The PDK used here is IHP SG13G2 with a modified .lib file: the timing, capacitance and power values were changed, while the .lef, .gds and wire RC files are unchanged. All results below are for the modified .lib, and differ from what the original PDK gives.

<file path="src/rtl/wr_drain_pkg.sv">
// Shared definitions for the store-drain path: write-fifo entry layout,
// size-code encodings and drain FSM state encodings.
package wr_drain_pkg;

  localparam int ENTRY_W  = 98;
  localparam int DATA_MSB = 97;
  localparam int DATA_LSB = 34;
  localparam int ADDR_MSB = 33;
  localparam int ADDR_LSB = 2;
  localparam int SIZE_MSB = 1;
  localparam int SIZE_LSB = 0;

  localparam logic [1:0] SZ_BYTE  = 2'b00;
  localparam logic [1:0] SZ_HALF  = 2'b01;
  localparam logic [1:0] SZ_WORD  = 2'b10;
  localparam logic [1:0] SZ_DWORD = 2'b11;

  localparam logic [1:0] ST_IDLE  = 2'd0;
  localparam logic [1:0] ST_BEAT0 = 2'd1;
  localparam logic [1:0] ST_BEAT1 = 2'd2;

  // Unshifted byte-enable pattern covering the low N bytes of the store data.
  function automatic logic [7:0] size_mask(input logic [1:0] size);
    logic [7:0] m;
    case (size)
      SZ_BYTE:  m = 8'h01;
      SZ_HALF:  m = 8'h03;
      SZ_WORD:  m = 8'h0F;
      SZ_DWORD: m = 8'hFF;
      default:  m = 8'h00;
    endcase
    return m;
  endfunction

endpackage

</file>
<file path="src/rtl/reg_en.sv">
// Register cell with load enable and synchronous active-low clear to zero.
module reg_en #(
  parameter int W = 1
) (
  input  logic         clk,
  input  logic         rst_n,
  input  logic         en,
  input  logic [W-1:0] d,
  output logic [W-1:0] q
);

  always_ff @(posedge clk) begin
    if (!rst_n) begin
      q <= '0;
    end else if (en) begin
      q <= d;
    end
  end

endmodule

</file>
<file path="src/rtl/wr_align.sv">
// Positions a store within a 16-byte window starting at its 8-byte line:
// shifted data, byte mask and a flag for spilling into the next line.
module wr_align
  import wr_drain_pkg::*;
(
  input  logic [63:0]  data,
  input  logic [2:0]   off,
  input  logic [1:0]   size,
  output logic [127:0] shifted,
  output logic [15:0]  mask,
  output logic         crossing
);

  logic [4:0] nbytes;

  always_comb begin
    nbytes   = 5'd1 << size;
    shifted  = {64'd0, data} << {off, 3'b000};
    mask     = {8'd0, size_mask(size)} << off;
    crossing = ({2'b00, off} + nbytes) > 5'd8;
  end

endmodule

</file>
<file path="src/rtl/wr_drain.sv">
// Drains the store fifo to memory one entry at a time, splitting stores
// that straddle an 8-byte line into two line-aligned write beats.
//
// state    | meaning
// ST_IDLE  | no entry held; pops the fifo head when one is present
// ST_BEAT0 | first (or only) line write outstanding
// ST_BEAT1 | second line write of a crossing store outstanding
module wr_drain
  import wr_drain_pkg::*;
#(
  parameter int ADDR_W = 32
) (
  input  logic               clk,
  input  logic               rst_n,
  input  logic               fifo_empty,
  input  logic [ENTRY_W-1:0] fifo_rd_data,
  output logic               fifo_rd,
  output logic               mem_wr_req,
  output logic [ADDR_W-1:0]  mem_wr_addr,
  output logic [63:0]        mem_wr_data,
  output logic [7:0]         mem_wr_be,
  input  logic               mem_wr_ack,
  output logic               wr_idle
);

  logic [1:0]        state_d, state_q;
  logic [63:0]       hi_data_d, hi_data_q;
  logic [7:0]        hi_be_d, hi_be_q;
  logic              cross_d, cross_q;
  logic              req_d, req_q;
  logic [ADDR_W-1:0] addr_d, addr_q;
  logic [63:0]       data_d, data_q;
  logic [7:0]        be_d, be_q;
  logic              pop;
  logic [ADDR_W-1:0] in_addr;
  logic [127:0]      al_shifted;
  logic [15:0]       al_mask;
  logic              al_cross;

  assign in_addr = ADDR_W'(fifo_rd_data[ADDR_MSB:ADDR_LSB]);

  wr_align u_align (
    .data     (fifo_rd_data[DATA_MSB:DATA_LSB]),
    .off      (fifo_rd_data[ADDR_LSB+2:ADDR_LSB]),
    .size     (fifo_rd_data[SIZE_MSB:SIZE_LSB]),
    .shifted  (al_shifted),
    .mask     (al_mask),
    .crossing (al_cross)
  );

  // Only the second-beat half of the entry needs holding; beat 0 goes
  // straight into the output registers at the pop edge.
  assign hi_data_d = al_shifted[127:64];
  assign hi_be_d   = al_mask[15:8];
  assign cross_d   = al_cross;

  always_comb begin
    pop     = (state_q == ST_IDLE) && !fifo_empty;
    state_d = state_q;
    req_d   = req_q;
    addr_d  = addr_q;
    data_d  = data_q;
    be_d    = be_q;
    case (state_q)
      ST_IDLE: begin
        if (pop) begin
          state_d = ST_BEAT0;
          req_d   = 1'b1;
          addr_d  = in_addr & ~ADDR_W'(7);
          data_d  = al_shifted[63:0];
          be_d    = al_mask[7:0];
        end
      end
      ST_BEAT0: begin
        if (mem_wr_ack) begin
          if (cross_q) begin
            state_d = ST_BEAT1;
            addr_d  = addr_q + ADDR_W'(8);
            data_d  = hi_data_q;
            be_d    = hi_be_q;
          end else begin
            state_d = ST_IDLE;
            req_d   = 1'b0;
            be_d    = 8'd0;
          end
        end
      end
      ST_BEAT1: begin
        if (mem_wr_ack) begin
          state_d = ST_IDLE;
          req_d   = 1'b0;
          be_d    = 8'd0;
        end
      end
      default: begin
        state_d = ST_IDLE;
        req_d   = 1'b0;
        be_d    = 8'd0;
      end
    endcase
  end

  reg_en #(.W(2))      u_state   (.clk(clk), .rst_n(rst_n), .en(1'b1), .d(state_d),   .q(state_q));
  reg_en #(.W(64))     u_hi_data (.clk(clk), .rst_n(rst_n), .en(pop),  .d(hi_data_d), .q(hi_data_q));
  reg_en #(.W(8))      u_hi_be   (.clk(clk), .rst_n(rst_n), .en(pop),  .d(hi_be_d),   .q(hi_be_q));
  reg_en #(.W(1))      u_cross   (.clk(clk), .rst_n(rst_n), .en(pop),  .d(cross_d),   .q(cross_q));
  reg_en #(.W(1))      u_req     (.clk(clk), .rst_n(rst_n), .en(1'b1), .d(req_d),     .q(req_q));
  reg_en #(.W(ADDR_W)) u_addr    (.clk(clk), .rst_n(rst_n), .en(1'b1), .d(addr_d),    .q(addr_q));
  reg_en #(.W(64))     u_data    (.clk(clk), .rst_n(rst_n), .en(1'b1), .d(data_d),    .q(data_q));
  reg_en #(.W(8))      u_be      (.clk(clk), .rst_n(rst_n), .en(1'b1), .d(be_d),      .q(be_q));

  assign fifo_rd     = pop;
  assign mem_wr_req  = req_q;
  assign mem_wr_addr = addr_q;
  assign mem_wr_data = data_q;
  assign mem_wr_be   = be_q;
  assign wr_idle     = (state_q == ST_IDLE) && fifo_empty;

endmodule

</file>
<file path="config.mk">
export PLATFORM = ihp-sg13g2
export DESIGN_NAME = wr_drain
export DESIGN_NICKNAME = d
export VERILOG_FILES = /design/src/rtl/wr_drain_pkg.sv /design/src/rtl/reg_en.sv /design/src/rtl/wr_align.sv /design/src/rtl/wr_drain.sv
export SDC_FILE = /design/constraint.sdc
export NUM_CORES = 1
export LEC_CHECK = 0
export BUFFER_PORTS_ARGS = -buffer_cell sg13g2_buf_2
export CAP_MARGIN = 20
export CORE_MARGIN = 20
export CORE_UTILIZATION = 57
export CTS_CLUSTER_SIZE = 6
export DETAILED_ROUTE_END_ITERATION = 8
export GPL_ROUTABILITY_DRIVEN = 1
export LIB_FILES = /design/modified/sg13g2_stdcell_typ_1p20V_25C.lib
export PLACE_DENSITY = 0.86
export SYNTH_ARGS = -nofsm -noshare
export SYNTH_HDL_FRONTEND = slang
export SYNTH_SLANG_ARGS = --single-unit
</file>
<file path="constraint.sdc">
create_clock -name clk -period 3.1 [get_ports clk]
set_input_delay 0 -clock clk [delete_from_list [all_inputs] [get_ports clk]]
set_output_delay 0 -clock clk [all_outputs]
set_load 0.03 [all_outputs]
</file>
<file path="ihp-sg13g2_excerpts/config.mk">
# From ihp-sg13g2/config.mk (excerpt)
# The design's config.mk overrides what is set with ?=.
export DONT_USE_CELLS += \
sg13g2_lgcp_1 \
sg13g2_sighold \
sg13g2_slgcp_1 \
sg13g2_dfrbp_2
export IO_PLACER_V ?= Metal2
export IO_PLACER_H ?= Metal3
export MIN_ROUTING_LAYER    ?= Metal2
export MAX_ROUTING_LAYER    ?= Metal5
</file>
<file path="ihp-sg13g2_excerpts/tech.lef">
# From ihp-sg13g2/lef/sg13g2_tech.lef (excerpt)
LAYER Metal1
  TYPE ROUTING ;
  DIRECTION HORIZONTAL ;
  PITCH 0.42 ;
  WIDTH 0.16 ;
END Metal1
LAYER Metal2
  TYPE ROUTING ;
  DIRECTION VERTICAL ;
  PITCH 0.48 ;
  WIDTH 0.20 ;
END Metal2
LAYER Metal3
  TYPE ROUTING ;
  DIRECTION HORIZONTAL ;
  PITCH 0.42 ;
  WIDTH 0.20 ;
END Metal3
LAYER Metal4
  TYPE ROUTING ;
  DIRECTION VERTICAL ;
  PITCH 0.48 ;
  WIDTH 0.20 ;
END Metal4
LAYER Metal5
  TYPE ROUTING ;
  DIRECTION HORIZONTAL ;
  PITCH 0.42 ;
  WIDTH 0.20 ;
END Metal5
# From ihp-sg13g2/lef/sg13g2_stdcell.lef (excerpt)
SITE CoreSite
  CLASS CORE ;
  SIZE 0.48 BY 3.78 ;
END CoreSite
</file>
<file path="ihp-sg13g2_excerpts/setRC.tcl">
# From ihp-sg13g2/setRC.tcl (excerpt)
# kohm/um and pF/um, for estimates until the routed wires are extracted.
set_layer_rc -layer Metal2 -resistance 2.53519E-03 -capacitance 1.69121E-04
set_layer_rc -layer Metal3 -resistance 1.54329E-03 -capacitance 1.82832E-04
set_layer_rc -layer Metal4 -resistance 6.31424E-04 -capacitance 1.66454E-04
set_layer_rc -layer Metal5 -resistance 6.84051E-04 -capacitance 8.57431E-05
set_wire_rc -signal -resistance 2.07259E-03 -capacitance 1.73072E-04
set_wire_rc -clock -resistance 2.48603E-03 -capacitance 1.44812E-04
</file>
<file path="ihp-sg13g2_excerpts/modified/cells.lib">
/* Modified .lib (not the original IHP SG13G2 values) */
/* An excerpt, not the whole library; the values are the modified ones that the flow read. It holds,
   for a selection of cell families, the type with the most total area after synthesis of the first
   run. Some cells of the worst setup path after layout of the first run are included. Some of that
   path's arcs have their delay table, with only the index points near the path's slews and loads.
   Of an arc's conditions, only those that set its delay on the path are kept. Further tables are
   examples, with their first few index points only. Everything else is left out. */
/* /design/modified/sg13g2_stdcell_typ_1p20V_25C.lib (modified) */
library (sg13g2_stdcell_typ_1p20V_25C) {
  delay_model : table_lookup;
  capacitive_load_unit (1,pf);
  leakage_power_unit : "1pW";
  time_unit : "1ns";
  voltage_unit : "1V";
  nom_voltage : 1.2;
  power_lut_template (POWER_7x7ds1) {
    variable_1 : input_transition_time;
    variable_2 : total_output_net_capacitance;
  }
  lu_table_template (TIMING_DELAY_7x7ds1) {
    variable_1 : input_net_transition;
    variable_2 : total_output_net_capacitance;
  }
  power_lut_template (passive_POWER_7x1ds1) {
    variable_1 : input_transition_time;
  }
  cell (sg13g2_a21oi_1) {
    area : 9.072;
    cell_leakage_power : 202.624;
    pin (Y) {
      direction : "output";
      function : "!((A1*A2)+B1)";
      internal_power () {
        related_pin : "B1";
        rise_power (POWER_7x7ds1) {
          index_1 ("0.0186, 0.0966");
          index_2 ("0.001, 0.0234");
          values ( \
            "0.00260164, 0.00312072", \
            "0.00253268, 0.00283201" \
          );
        }
      }
    }
    pin (A1) {
      direction : "input";
      capacitance : 0.00313448;
    }
    pin (A2) {
      direction : "input";
      capacitance : 0.00317147;
    }
    pin (B1) {
      direction : "input";
      capacitance : 0.00299342;
    }
  }
  cell (sg13g2_a22oi_1) {
    area : 10.8486;
    pin (Y) {
      direction : "output";
      function : "!((A1*A2)+(B1*B2))";
      timing () {
        related_pin : "B1";
        timing_sense : negative_unate;
        timing_type : combinational;
        when : "(A1 * !A2)";
        cell_fall (TIMING_DELAY_7x7ds1) {
          index_1 ("0.174, 0.3294, 0.6408");
          index_2 ("0.001, 0.0234");
          values ( \
            "0.155039, 0.386604", \
            "0.19575, 0.485962", \
            "0.248031, 0.640644" \
          );
        }
      }
    }
    pin (A1) {
      direction : "input";
      capacitance : 0.00322775;
    }
    pin (A2) {
      direction : "input";
      capacitance : 0.00321952;
    }
    pin (B1) {
      direction : "input";
      capacitance : 0.00315938;
    }
    pin (B2) {
      direction : "input";
      capacitance : 0.00313601;
    }
  }
  cell (sg13g2_and2_1) {
    area : 9.072;
    cell_leakage_power : 238.065;
    pin (X) {
      direction : "output";
      function : "(A*B)";
    }
    pin (A) {
      direction : "input";
      capacitance : 0.00175437;
    }
    pin (B) {
      direction : "input";
      capacitance : 0.00174992;
    }
  }
  cell (sg13g2_and3_1) {
    area : 12.7008;
    pin (X) {
      direction : "output";
      function : "(A*B*C)";
      timing () {
        related_pin : "B";
        timing_sense : positive_unate;
        timing_type : combinational;
        cell_rise (TIMING_DELAY_7x7ds1) {
          index_1 ("0.0186, 0.0966, 0.174, 0.3294");
          index_2 ("0.001, 0.0234, 0.039");
          values ( \
            "0.204156, 0.359618, 0.450475", \
            "0.267349, 0.424296, 0.515229", \
            "0.314265, 0.474643, 0.565779", \
            "0.384246, 0.551034, 0.641964" \
          );
        }
      }
    }
    pin (A) {
      direction : "input";
      capacitance : 0.00174965;
    }
    pin (B) {
      direction : "input";
      capacitance : 0.00173494;
    }
    pin (C) {
      direction : "input";
      capacitance : 0.00174051;
    }
  }
  cell (sg13g2_buf_1) {
    area : 7.2576;
    cell_leakage_power : 157.753;
    pin (X) {
      direction : "output";
      function : "A";
    }
    pin (A) {
      direction : "input";
      capacitance : 0.00183335;
    }
  }
  cell (sg13g2_buf_2) {
    area : 9.072;
    pin (X) {
      direction : "output";
      function : "A";
      timing () {
        related_pin : "A";
        timing_sense : positive_unate;
        timing_type : combinational;
        cell_rise (TIMING_DELAY_7x7ds1) {
          index_1 ("0.0966, 0.174");
          index_2 ("0.001, 0.0468, 0.078");
          values ( \
            "0.173926, 0.306385, 0.387698", \
            "0.218983, 0.354198, 0.435636" \
          );
        }
      }
    }
    pin (A) {
      direction : "input";
      capacitance : 0.0021216;
    }
  }
  cell (sg13g2_dfrbpq_1) {
    area : 48.9888;
    cell_leakage_power : 724.933;
    pin (Q) {
      direction : "output";
      function : "IQ";
      timing () {
        related_pin : "CLK";
        timing_sense : non_unate;
        timing_type : rising_edge;
        cell_fall (TIMING_DELAY_7x7ds1) {
          index_1 ("0.0186, 0.0966");
          index_2 ("0.0234, 0.039");
          values ( \
            "0.411962, 0.48015", \
            "0.4863, 0.554758" \
          );
        }
      }
    }
    pin (CLK) {
      direction : "input";
      capacitance : 0.0026312;
      internal_power () {
        rise_power (passive_POWER_7x1ds1) {
          index_1 ("0.0186, 0.0966, 0.174");
          values ( \
            "0.0101631, 0.00980766, 0.00983195" \
          );
        }
      }
    }
    pin (D) {
      direction : "input";
      capacitance : 0.00134864;
    }
    pin (RESET_B) {
      direction : "input";
      capacitance : 0.00483233;
    }
    ff (IQ,IQN) {
      clear : "RESET_B'";
      clocked_on : "CLK";
      next_state : "D";
    }
  }
  cell (sg13g2_inv_1) {
    area : 5.4432;
    cell_leakage_power : 61.1131;
    pin (Y) {
      direction : "output";
      function : "!(A)";
    }
    pin (A) {
      direction : "input";
      capacitance : 0.00298215;
    }
  }
  cell (sg13g2_inv_4) {
    area : 10.8864;
    pin (Y) {
      direction : "output";
      function : "!(A)";
      timing () {
        related_pin : "A";
        timing_sense : negative_unate;
        timing_type : combinational;
        cell_rise (TIMING_DELAY_7x7ds1) {
          index_1 ("0.0966, 0.174");
          index_2 ("0.001, 0.0936");
          values ( \
            "0.063064, 0.257453", \
            "0.0770809, 0.32549" \
          );
        }
      }
    }
    pin (A) {
      direction : "input";
      capacitance : 0.0116699;
    }
  }
  cell (sg13g2_mux2_1) {
    area : 18.144;
    cell_leakage_power : 458.191;
    pin (X) {
      direction : "output";
      function : "(!S*A0)+(S*A1)";
      timing () {
        related_pin : "A0";
        timing_sense : positive_unate;
        timing_type : combinational;
        cell_rise (TIMING_DELAY_7x7ds1) {
          index_1 ("0.0186, 0.0966, 0.174");
          index_2 ("0.001, 0.0234, 0.039");
          values ( \
            "0.122087, 0.231219, 0.299815", \
            "0.176967, 0.286613, 0.355359", \
            "0.214313, 0.325339, 0.394305" \
          );
        }
      }
    }
    pin (A0) {
      direction : "input";
      capacitance : 0.00216883;
    }
    pin (A1) {
      direction : "input";
      capacitance : 0.00225;
    }
    pin (S) {
      direction : "input";
      capacitance : 0.00393924;
    }
  }
  cell (sg13g2_nand2_1) {
    area : 7.2576;
    cell_leakage_power : 98.3072;
    pin (Y) {
      direction : "output";
      function : "!(A*B)";
      timing () {
        related_pin : "A";
        timing_sense : negative_unate;
        timing_type : combinational;
        cell_rise (TIMING_DELAY_7x7ds1) {
          index_1 ("0.0186, 0.0966");
          index_2 ("0.001, 0.0234");
          values ( \
            "0.0440729, 0.168509", \
            "0.0847889, 0.251255" \
          );
        }
      }
    }
    pin (A) {
      direction : "input";
      capacitance : 0.00193357;
    }
    pin (B) {
      direction : "input";
      capacitance : 0.00199534;
    }
  }
  cell (sg13g2_nor2_1) {
    area : 7.2576;
    cell_leakage_power : 116.922;
    pin (Y) {
      direction : "output";
      function : "!(A+B)";
      timing () {
        related_pin : "B";
        timing_sense : negative_unate;
        timing_type : combinational;
        cell_rise (TIMING_DELAY_7x7ds1) {
          index_1 ("0.0966, 0.174, 0.3294");
          index_2 ("0.001, 0.0234");
          values ( \
            "0.0769802, 0.268208", \
            "0.0932899, 0.312113", \
            "0.115548, 0.389223" \
          );
        }
      }
    }
    pin (A) {
      direction : "input";
      capacitance : 0.00307109;
    }
    pin (B) {
      direction : "input";
      capacitance : 0.00294825;
    }
  }
  cell (sg13g2_o21ai_1) {
    area : 9.072;
    cell_leakage_power : 221.62;
    pin (Y) {
      direction : "output";
      function : "!((A1+A2)*B1)";
      timing () {
        related_pin : "A1";
        timing_sense : negative_unate;
        timing_type : combinational;
        cell_rise (TIMING_DELAY_7x7ds1) {
          index_1 ("0.0186, 0.0966");
          index_2 ("0.001, 0.0234");
          values ( \
            "0.0848887, 0.284006", \
            "0.121092, 0.325161" \
          );
        }
      }
      internal_power () {
        related_pin : "B1";
        rise_power (POWER_7x7ds1) {
          index_1 ("0.0186, 0.0966");
          index_2 ("0.001, 0.0234, 0.039");
          values ( \
            "0.00220946, 0.00287948, 0.00286953", \
            "0.00200937, 0.00257155, 0.00262239" \
          );
        }
      }
    }
    pin (A1) {
      direction : "input";
      capacitance : 0.00236009;
    }
    pin (A2) {
      direction : "input";
      capacitance : 0.00233842;
    }
    pin (B1) {
      direction : "input";
      capacitance : 0.00224674;
    }
  }
  cell (sg13g2_or3_1) {
    area : 12.7008;
    cell_leakage_power : 168.254;
    pin (X) {
      direction : "output";
      function : "(A+B+C)";
    }
    pin (A) {
      direction : "input";
      capacitance : 0.0018419;
    }
    pin (B) {
      direction : "input";
      capacitance : 0.00179462;
    }
    pin (C) {
      direction : "input";
      capacitance : 0.00170619;
    }
  }
  cell (sg13g2_or3_2) {
    area : 14.5152;
    pin (X) {
      direction : "output";
      function : "(A+B+C)";
      timing () {
        related_pin : "B";
        timing_sense : positive_unate;
        timing_type : combinational;
        cell_fall (TIMING_DELAY_7x7ds1) {
          index_1 ("0.0966, 0.174, 0.3294");
          index_2 ("0.001, 0.0468");
          values ( \
            "0.265421, 0.392289", \
            "0.298248, 0.425988", \
            "0.352168, 0.484045" \
          );
        }
      }
    }
    pin (A) {
      direction : "input";
      capacitance : 0.00183584;
    }
    pin (B) {
      direction : "input";
      capacitance : 0.00179029;
    }
    pin (C) {
      direction : "input";
      capacitance : 0.00170166;
    }
  }
  cell (sg13g2_tiehi) {
    area : 7.2576;
    cell_leakage_power : 65.034;
    pin (L_HI) {
      direction : "output";
      function : "1";
    }
  }
}
</file>
(results with the modified .lib)
======== Use of the excerpt's cells after synthesis of the first run ========
instances and area
  cell type         count  area of all instances (sq um)
  dfrbpq_1          167    8,181.1
  o21ai_1           144    1,306.4
  a21oi_1           132    1,197.5
  a22oi_1           88     954.7
  mux2_1            46     834.6
  nor2_1            109    791.1
  nand2_1           95     689.5
  buf_1             79     573.4
  and2_1            42     381.0
  buf_2             39     353.8
  and3_1            13     165.1
  inv_1             14     76.2
  or3_1             6      76.2
  inv_4             1      10.9
  tiehi             1      7.3
  other types (19)  240    3,309.5
  all cells         1,216  18,908.2

======== Cell delays on the worst setup path of the routed design of the first run ========
With extracted wires. A load is pins plus wire; the timer also models wire resistance, so a delay can differ from the table's value at that load.
launch
  path kind ............................... register to register
  clock arrival at the launching flip-flop .. 0.7293 ns
arcs
  cell type  arc     transitions  input wire delay (ns)  input slew (ns)  output load (pF)  arc delay (ns)
  dfrbpq_1   CLK->Q  rise->fall   0.0000                 0.0532           0.0281            0.4656
  or3_2      B->X    fall->fall   0.0003                 0.1809           0.0297            0.3805
  inv_4      A->Y    fall->rise   0.0004                 0.1167           0.0461            0.1676
  buf_2      A->X    rise->rise   0.0007                 0.1422           0.0279            0.2791
  and3_1     B->X    rise->rise   0.0002                 0.1282           0.0139            0.3777
  buf_1      A->X    rise->rise   0.0001                 0.1547           0.0623            0.5083
  a22oi_1    B1->Y   rise->fall   0.0008                 0.4794           0.0065            0.3048
  nor2_1     B->Y    fall->rise   0.0001                 0.2364           0.0053            0.1485
end of the path
  arrival ................................. 3.3638 ns
  data required time ...................... 3.5463 ns
  setup slack ............................. 0.1825 ns

(results with the modified .lib)
==> results.sh, run 1 <==
export IMPL_tap_cells=0
export IMPL_dp_hpwl_mm=41.4
export IMPL_status="finished, violations left"
export IMPL_synth_top_flop_cell="dfrbpq_1"
export IMPL_hold_class="in2reg"
export IMPL_place_gp_congestion=0.582
export IMPL_fin_worst_skew_ns=0.0149
export IMPL_antenna_found_initial=0
export IMPL_die_area_mm2=0.0494
export IMPL_h_tree_depth=5
export IMPL_fin_util=0.751
export IMPL_synth_top_cells_by_count="dfrbpq_1 (167), o21ai_1 (144), a21oi_1 (132)"
export IMPL_setup_violations=0
export IMPL_worstMarginPinSlew_ns=0.744
export IMPL_p_per_area_mw_per_mm2=272
export IMPL_core_area_mm2=0.0323
export IMPL_cp_arrival_ns=3.36
export IMPL_grt_pass1_wl_mm=80.7
export IMPL_path_clk_slew_ns=0.05
export IMPL_finalHoldViolCount=0
export IMPL_crit_buf_inv=3
export IMPL_wl_mm=54.2
export IMPL_critical_path_top_delay_family="buffers and inverters"
export IMPL_critPathMaxFanout=8
export IMPL_slew_headroom=0.703
export IMPL_numPortBuffers=205
export IMPL_cts_tree="built"
export IMPL_ys_ff_latch=167
export IMPL_end_kind="flip-flop"
export IMPL_power_leakage_nw=885
export IMPL_crit_required_ns=3.55
export IMPL_violations="max-fanout violations"
export IMPL_clk_latency_ns=0.73
export IMPL_criticalPathCategory="reg2reg"
export IMPL_finalSetupTns_ns=0
export IMPL_post_synth_num_cell_types=34
export IMPL_drc=0
export IMPL_post_synth_top_area_cell="dfrbpq_1"
export IMPL_viasPerCell=6.72
export IMPL_syn_cell_area_mm2=0.0189
export IMPL_post_route_period_util=0.941
export IMPL_postRouteAntennaNets=0
export IMPL_routedWlPerCell_um=31.4
export IMPL_cts_made_buffers=49
export IMPL_synth_top_cells_by_area="dfrbpq_1 (43%), o21ai_1 (6.9%), a21oi_1 (6.3%)"
export IMPL_drt_pass1_iter_count=5
export IMPL_overflow=0
export IMPL_yosysMostFrequentCell="dfrbpq_1"
export IMPL_vdd_drop_max_mv=5.34
export IMPL_die_h_um=222
export IMPL_place_ws_ns=0.140
export IMPL_cap_violations=0
export IMPL_fmaxAchievable_mhz=343
export IMPL_drt_initial_drc_count=1219
export IMPL_vias=11600
export IMPL_yosysWarnings=1
export IMPL_ioPinCount=209
export IMPL_fin_ws_ns=0.183
export IMPL_clockRootBuffer="buf_8"
export IMPL_drive_gt1_frac=0.163
export IMPL_cts_buffer_depth=3
export IMPL_die_w_um=222
export IMPL_path_cells="or3_2 -> inv_4 -> buf_2 -> and3_1 -> buf_1 -> a22oi_1 -> nor2_1"
export IMPL_synth_top_area_frac=0.433
export IMPL_nets=1821
export IMPL_syn_inst=1216
export IMPL_track_usage=0.144
export IMPL_ys_seq_area_frac=0.433
export IMPL_slowest_stage="buf_1"
export IMPL_period_needed_ns=2.92
export IMPL_cpPeakStageDelay_ns=0.51
export IMPL_syn2layout_area_growth_pct=28.3
export IMPL_drv_slew=0
export IMPL_r2r_slack_ns=0.18
export IMPL_drv_fanout=1
export IMPL_grt_max_degree=17
export IMPL_cts_sinks=167
export IMPL_grt_setup_unrepaired="false"
export IMPL_start_util=0.585
export IMPL_rows=47
export IMPL_grt_pass1_vias=11100
export IMPL_diodes=0
export IMPL_startpoint_type="flip-flop"
export IMPL_avgSynthCellArea_um2=15.6
==> placed cells by master, fill, tap and decap left out <==
cell,Yosys,layout
nand2_1,95,95
nor2b_1,9,8
mux4_1,20,20
nor4_2,1,1
or3_2,0,1
inv_1,14,21
nand2b_1,25,25
and4_1,2,2
and2_1,42,42
a21o_1,6,6
nor2b_2,0,1
buf_8,7,33
tielo,1,3
tiehi,1,167
or4_1,3,3
mux2_1,46,46
buf_16,2,16
dfrbpq_2,0,1
a21oi_2,1,1
or2_1,5,5
or3_1,6,5
nor4_1,5,5
buf_2,39,223
nand4_1,16,16
buf_4,13,3
inv_4,1,1
buf_1,79,148
nor2_1,109,109
dfrbpq_1,167,166
a221oi_1,34,34
and3_1,13,13
a22oi_1,88,88
o21ai_1,144,144
dlygate4sd3_1,0,50
nor3_1,36,36
a21oi_1,132,132
nand3b_1,5,5
nand3_1,49,49
==> stage by stage <==
step / std cells / instance area, µm² / hold WS [ns] / power, W
after floorplan: 1384 / 20100 / 0.229 / 0.00350
after global placement: 1615 / 21800 / 0.424 / 0.00380
after detailed placement: 1615 / 21800 / 0.441 / 0.00383
after CTS: 1721 / 24200 / 0.0000525 / 0.00656
after global routing: 1724 / 24300 / 0.0172 / 0.00678
final: 1724 / 24300 / 0.0190 / 0.00659
==> sequential cells by signal, summed over array words and instances (netlist names) <==
signal	flops
u_data.q	64
u_hi_data.q	56
u_addr.q	29
u_be.q	8
u_hi_be.q	6
u_state.q	2
u_cross.q	1
u_req.q	1
==> area by class of cell <==
class                   count  area, µm²
clock inverters             7       38.1
clock buffers              49       1500
fillers                  1380       8050
repair buffers            424       3960
inverters                  15       87.1
tie cells                 170       1230
multi-input cells         892       9260
flip-flops and latches    167       8180
==> cells by family (layout without fill, tap and decap cells) <==
family | after synthesis | count (layout) | synth area share
AOI/OAI and AO/OA | 405 | 405 | 0.214
buffers and inverters | 155 | 495 | 0.0772
DFF | 167 | 167 | 0.433
muxes | 66 | 66 | 0.0844
other | 2 | 170 | 0.000768
and+or+nand+nor | 421 | 421 | 0.191
==> power breakdown <==
part           internal, W  switching, W  total (W)
logic             0.000433      0.000551   0.000985
registers          0.00283     0.0000617    0.00289
clock network      0.00204      0.000671    0.00271
total              0.00531       0.00128    0.00659
==> per-layer routing <==
layer   vias up  GRT usage  share of wire  routed length (µm)
Metal5        -          0         0.0031                 167
Metal4       28     0.0212           0.11                6180
Metal3      892      0.217           0.42               23000
Metal2     5270      0.352           0.46               24800
Metal1     5399          -              -                   -
==> worst min-delay path: stages <==
cell and delay, ns:
buf_2 0.19, a221oi_1 0.38, nor3_1 0.10
==> path summary, 6_finish.rpt <==
kind,startpoint,endpoint,depth (start not counted)
min reg2reg,u_data.q[43],u_data.q[43],2
max,u_state.q[0],u_hi_data.q[53],7
min,fifo_rd_data[40],u_data.q[6],3
max reg2reg,u_state.q[0],u_hi_data.q[53],7
==> timing repair <==
item	CTS	global route
resized for setup	3	11
setup buffers	0	3
cloned	0	0
hold buffers	50	0
endpoints found under the hold margin	65	0
setup endpoints to repair	1	43
(Power assumes the default switching activity.)
==> run 2: changes to the inputs <==
Settings changed: CORE_UTILIZATION 57 to 50, PLACE_DENSITY 0.86 to 0.77.
(results with the modified .lib)
==> results.sh, run 2 (same netlist as run 1, synthesis figures left out) <==
export IMPL_slew_headroom=0.678
export IMPL_viasPerCell=6.44
export IMPL_period_needed_ns=2.88
export IMPL_nets=1841
export IMPL_fmaxAchievable_mhz=347
export IMPL_crit_required_ns=3.56
export IMPL_post_route_period_util=0.930
export IMPL_hold_class="in2reg"
export IMPL_whs_path_depth=5
export IMPL_layout_commonest_cell="buf_2"
export IMPL_status="finished, violations left"
export IMPL_cts_sinks=167
export IMPL_path_clk_slew_ns=0.05
export IMPL_wl_mm=52.1
export IMPL_critPathMaxFanout=7
export IMPL_crit_buf_inv=1
export IMPL_drive_gt1_frac=0.166
export IMPL_cts_buffer_depth=3
export IMPL_diodes=0
export IMPL_core_area_mm2=0.0367
export IMPL_cts_tree="built"
export IMPL_route_metal3_wl_mm=22.9
export IMPL_drv_slew=0
export IMPL_end_kind="flip-flop"
export IMPL_start_util=0.516
export IMPL_grt_max_degree=17
export IMPL_syn2layout_area_growth_pct=29.7
export IMPL_routedWlPerCell_um=29.9
export IMPL_rows=50
export IMPL_track_usage=0.122
export IMPL_fin_ws_ns=0.216
export IMPL_clockRootBuffer="buf_8"
export IMPL_worstMarginPinSlew_ns=0.807
export IMPL_die_w_um=234
export IMPL_violations="max-fanout violations"
export IMPL_cp_depth=6
export IMPL_vias=11200
export IMPL_drv_fanout=1
export IMPL_cpPeakStageDelay_ns=0.60
export IMPL_grt_pass1_wl_mm=76.9
export IMPL_slowest_stage="and4_1"
export IMPL_top_register="u_data.q"
export IMPL_power_leakage_nw=1160
export IMPL_fin_worst_skew_ns=0.0105
export IMPL_critical_path_top_delay_family="simple AND/OR/NAND/NOR gates"
export IMPL_drc=0
export IMPL_finalHoldViolCount=0
export IMPL_path_cells="and4_1 -> and3_1 -> nand4_1 -> buf_2 -> or4_1 -> nand3_1"
export IMPL_tap_cells=0
export IMPL_h_tree_depth=5
export IMPL_setup_violations=0
export IMPL_cap_violations=0
export IMPL_reg_top3="u_data.q x64, u_hi_data.q x56, u_addr.q x29"
export IMPL_die_area_mm2=0.0550
export IMPL_top_layer="Metal5"
export IMPL_dp_hpwl_mm=41.6
export IMPL_clk_latency_ns=0.73
export IMPL_startpoint_type="flip-flop"
export IMPL_cts_made_buffers=49
export IMPL_grt_pass1_vias=10700
export IMPL_antenna_found_initial=0
export IMPL_criticalPathCategory="reg2reg"
export IMPL_place_ws_ns=0.0694
export IMPL_finalSetupTns_ns=0
export IMPL_metal4_length_mm=3.86
export IMPL_ioPinCount=209
export IMPL_placedInstanceArea_mm2=0.0219
export IMPL_p_per_area_mw_per_mm2=269
export IMPL_die_h_um=234
export IMPL_place_gp_congestion=0.583
export IMPL_cp_arrival_ns=3.35
export IMPL_postRouteAntennaNets=0
export IMPL_grt_setup_unrepaired="false"
export IMPL_drt_metal2_wl_mm=25.2
export IMPL_r2r_cells=6
export IMPL_overflow=0
export IMPL_drt_initial_drc_count=862
export IMPL_vdd_drop_max_mv=4.24
export IMPL_numPortBuffers=205
export IMPL_largest_reg_flops=64
export IMPL_drt_pass1_iter_count=5
export IMPL_layout_common_cells="buf_2 (227), dfrbpq_1 (167), tiehi (167)"
export IMPL_design_area_mm2=0.0245
## run 2: cell count changes in the layout (fill, tap and decap cells not counted), moves of 4 or more
cell	before	now
dlygate4sd3_1	50	54
buf_8	33	38
buf_1	148	156
buf_2	223	227
## run 2: worst paths after layout
check                        start      endpoint  slack [ns]
hold reg to reg       u_data.q[44]  u_data.q[44]        0.57
hold / removal    fifo_rd_data[48]  u_data.q[54]        0.06
setup / recovery       u_addr.q[7]  u_addr.q[30]        0.22
setup reg to reg       u_addr.q[7]  u_addr.q[30]        0.22
## run 2: repair_timing
action / CTS / global route
setup endpoints to repair: 1 / 76
setup buffers: 0 / 9
gates resized for setup: 6 / 25
endpoints found under the hold margin: 62 / 0
hold buffers: 54 / 0
pin swaps: 0 / 1
## run 2: area by class of cell
cell class | instances | area, µm²
Multi-Input combinational cell | 892 | 9270
Timing Repair Buffer | 444 | 4220
Tie cell | 170 | 1230
Clock inverter | 7 | 38.1
Sequential cell | 167 | 8180
Fill cell | 1792 | 12100
Inverter | 15 | 87.1
Clock buffer | 49 | 1500
## run 2: routing by layer
layer / up-vias / track usage
Metal4: 17 / 0.00535
Metal3: 625 / 0.190
Metal5: - / 0
Metal1: 5425 / -
Metal2: 5163 / 0.306
## run 2: through the flow
step,util,total power [W],instances,hold slack (ns)
6_report,0.669,0.00660,1744,0.0615
5_1_grt,0.669,0.00680,1744,0.0265
4_1_cts,0.665,0.00658,1735,0.00310
3_5_place_dp,0.598,0.00383,1625,0.420
3_3_place_gp,0.598,0.00381,1624,0.420
2_1_floorplan,-,0.00350,1384,0.229
## run 2: power breakdown
| group | switching [W] | internal [W] |
|---|---|---|
| logic | 0.000544 | 0.000453 |
| clock network | 0.000671 | 0.00204 |
| registers | 0.0000585 | 0.00283 |
## run 2: worst register-to-register path: stages, from the launching register on
cell and delay, ns:
dfrbpq_1 0.46, and4_1 0.60, and3_1 0.48, nand4_1 0.34, buf_2 0.34, or4_1 0.28
nand3_1 0.11
==> run 3: changes to the inputs <==
--- a/config.mk
+++ b/config.mk
@@ -10,4 +10,5 @@
 export CORE_MARGIN = 20
 export CORE_UTILIZATION = 50
+export CTS_BUF_LIST = sg13g2_buf_4 sg13g2_buf_8
 export CTS_CLUSTER_SIZE = 6
 export DETAILED_ROUTE_END_ITERATION = 8
==> constraint.sdc (replaced) <==
create_clock -name clk -period 3.1 [get_ports clk]
set_input_delay 0 -clock clk [delete_from_list [all_inputs] [get_ports clk]]
set_output_delay 0 -clock clk [all_outputs]
set_load 0.1 [all_outputs]
(results with the modified .lib)
==> results.sh, run 3 (same netlist as run 1, synthesis figures left out) <==
export IMPL_clockRootBuffer="buf_8"
export IMPL_cts_made_buffers=49
export IMPL_core_area_mm2=0.0367
export IMPL_clk_latency_ns=0.62
export IMPL_routedWlPerCell_um=30.1
export IMPL_overflow=0
export IMPL_die_h_um=234
export IMPL_grt_pass1_wl_mm=76.5
export IMPL_largest_reg_flops=64
export IMPL_antenna_found_initial=0
export IMPL_vdd_drop_max_mv=3.44
export IMPL_cts_tree="built"
export IMPL_syn2layout_area_growth_pct=25.7
export IMPL_tap_cells=0
export IMPL_design_area_mm2=0.0238
export IMPL_reg_top3="u_data.q x64, u_hi_data.q x56, u_addr.q x29"
export IMPL_grt_max_degree=17
export IMPL_holdWs_ns=0.0301
export IMPL_dp_hpwl_mm=41.7
export IMPL_r2r_slack_ns=0.19
export IMPL_startpoint_type="flip-flop"
export IMPL_nets=1812
export IMPL_end_kind="flip-flop"
export IMPL_violations="max-fanout violations"
export IMPL_period_needed_ns=2.91
export IMPL_drv_fanout=1
export IMPL_rows=50
export IMPL_drt_pass1_iter_count=5
export IMPL_finalHoldViolCount=0
export IMPL_hold_class="in2reg"
export IMPL_numPortBuffers=205
export IMPL_drt_initial_drc_count=1039
export IMPL_status="finished, violations left"
export IMPL_placedInstanceArea_mm2=0.0219
export IMPL_crit_required_ns=3.43
export IMPL_p_per_area_mw_per_mm2=263
export IMPL_wl_mm=51.7
export IMPL_viasPerCell=6.38
export IMPL_die_area_mm2=0.0550
export IMPL_critPathMaxFanout=8
export IMPL_postRouteAntennaNets=0
export IMPL_setup_violations=0
export IMPL_criticalPathCategory="reg2reg"
export IMPL_ioPinCount=209
export IMPL_post_route_period_util=0.938
export IMPL_grt_pass1_vias=10600
export IMPL_track_usage=0.121
export IMPL_slew_headroom=0.665
export IMPL_power_leakage_nw=1170
export IMPL_path_clk_slew_ns=0.05
export IMPL_layout_common_cells="buf_2 (223), tiehi (167), dfrbpq_1 (156)"
export IMPL_cts_sinks=167
export IMPL_cts_buffer_depth=3
export IMPL_layout_commonest_cell="buf_2"
export IMPL_drive_gt1_frac=0.168
export IMPL_fillCellCount=1890
export IMPL_vias=10900
export IMPL_worstMarginPinSlew_ns=0.839
export IMPL_cp_arrival_ns=3.24
export IMPL_place_gp_congestion=0.569
export IMPL_top_register="u_data.q"
export IMPL_die_w_um=234
export IMPL_drv_slew=0
export IMPL_cap_violations=0
export IMPL_grt_setup_unrepaired="false"
export IMPL_drc=0
export IMPL_fin_worst_skew_ns=0.0143
export IMPL_h_tree_depth=5
export IMPL_fmaxAchievable_mhz=344
export IMPL_diodes=0
export IMPL_start_util=0.516
run 3: cell types whose count changed in the layout (fill, tap and decap cells not counted), moves of 4 or more:
cell | before | now
buf_2 | 227 | 223
buf_1 | 156 | 152
dfrbpq_2 | 0 | 11
dfrbpq_1 | 167 | 156
buf_8 | 38 | 50
dlygate4sd3_1 | 54 | 38
buf_16 | 16 | 0
run 3: layout make-up:
type,count,area (µm²),share of cell area
clock inverter,9,49.0,0.00206
inverter,15,87.1,0.00366
multi-input combinational,892,9260,0.389
timing repair buffer,415,3780,0.159
tie,170,1230,0.0519
clock buffer,49,1160,0.0486
sequential,167,8200,0.345
run 3: through the flow:
| stage | power [W] | worst slack, ns | utilization | setup TNS, ns | instances |
|---|---|---|---|---|---|
| 3_5_place_dp | 0.00409 | 0.350 | 0.598 | 0 | 1620 |
| 3_3_place_gp | 0.00408 | 0.470 | 0.598 | 0 | 1620 |
| 4_1_cts | 0.00625 | 0.0490 | 0.648 | 0 | 1715 |
| 6_report | 0.00625 | 0.192 | 0.649 | 0 | 1717 |
| 2_1_floorplan | 0.00376 | -0.0311 | - | -0.0481 | 1384 |
| 5_1_grt | 0.00645 | 0.0127 | 0.649 | 0 | 1717 |
run 3: final timing paths:
path | startpoint | end | cells after the start
worst min register to register | u_data.q[58] | u_data.q[58] | 2
worst max register to register | u_state.q[0] | u_hi_data.q[6] | 6
worst min-delay path | rst_n | u_hi_data.q[4] | 3
worst max-delay path | u_state.q[0] | u_hi_data.q[6] | 6
run 3: report_power, final:
group	total [W]	switching, W	internal [W]
combinational	0.00122	0.000793	0.000424
clock	0.00214	0.000615	0.00153
sequential	0.00289	0.0000592	0.00283
total	0.00625	0.00147	0.00479
run 3: routing by layer:
layer,vias up,global-route usage,routed length [µm]
Metal2,5035,0.301,24800
Metal5,-,0,71
Metal3,510,0.190,23000
Metal1,5390,-,-
Metal4,14,0.00719,3890
run 3: worst max-delay path: stages (launching register included):
cell and delay [ns]:
dfrbpq_1 0.44, or3_1 0.35, buf_1 0.51, buf_1 0.51, buf_1 0.42, nand3_1 0.26, o21ai_1 0.12
run 3: timing repair:
action,4_1_cts,5_1_grt
endpoints found under the hold margin,44,1
resized for setup,3,3
pin swaps,0,1
setup buffers,0,1
setup endpoints to repair,1,4
hold buffers,37,1
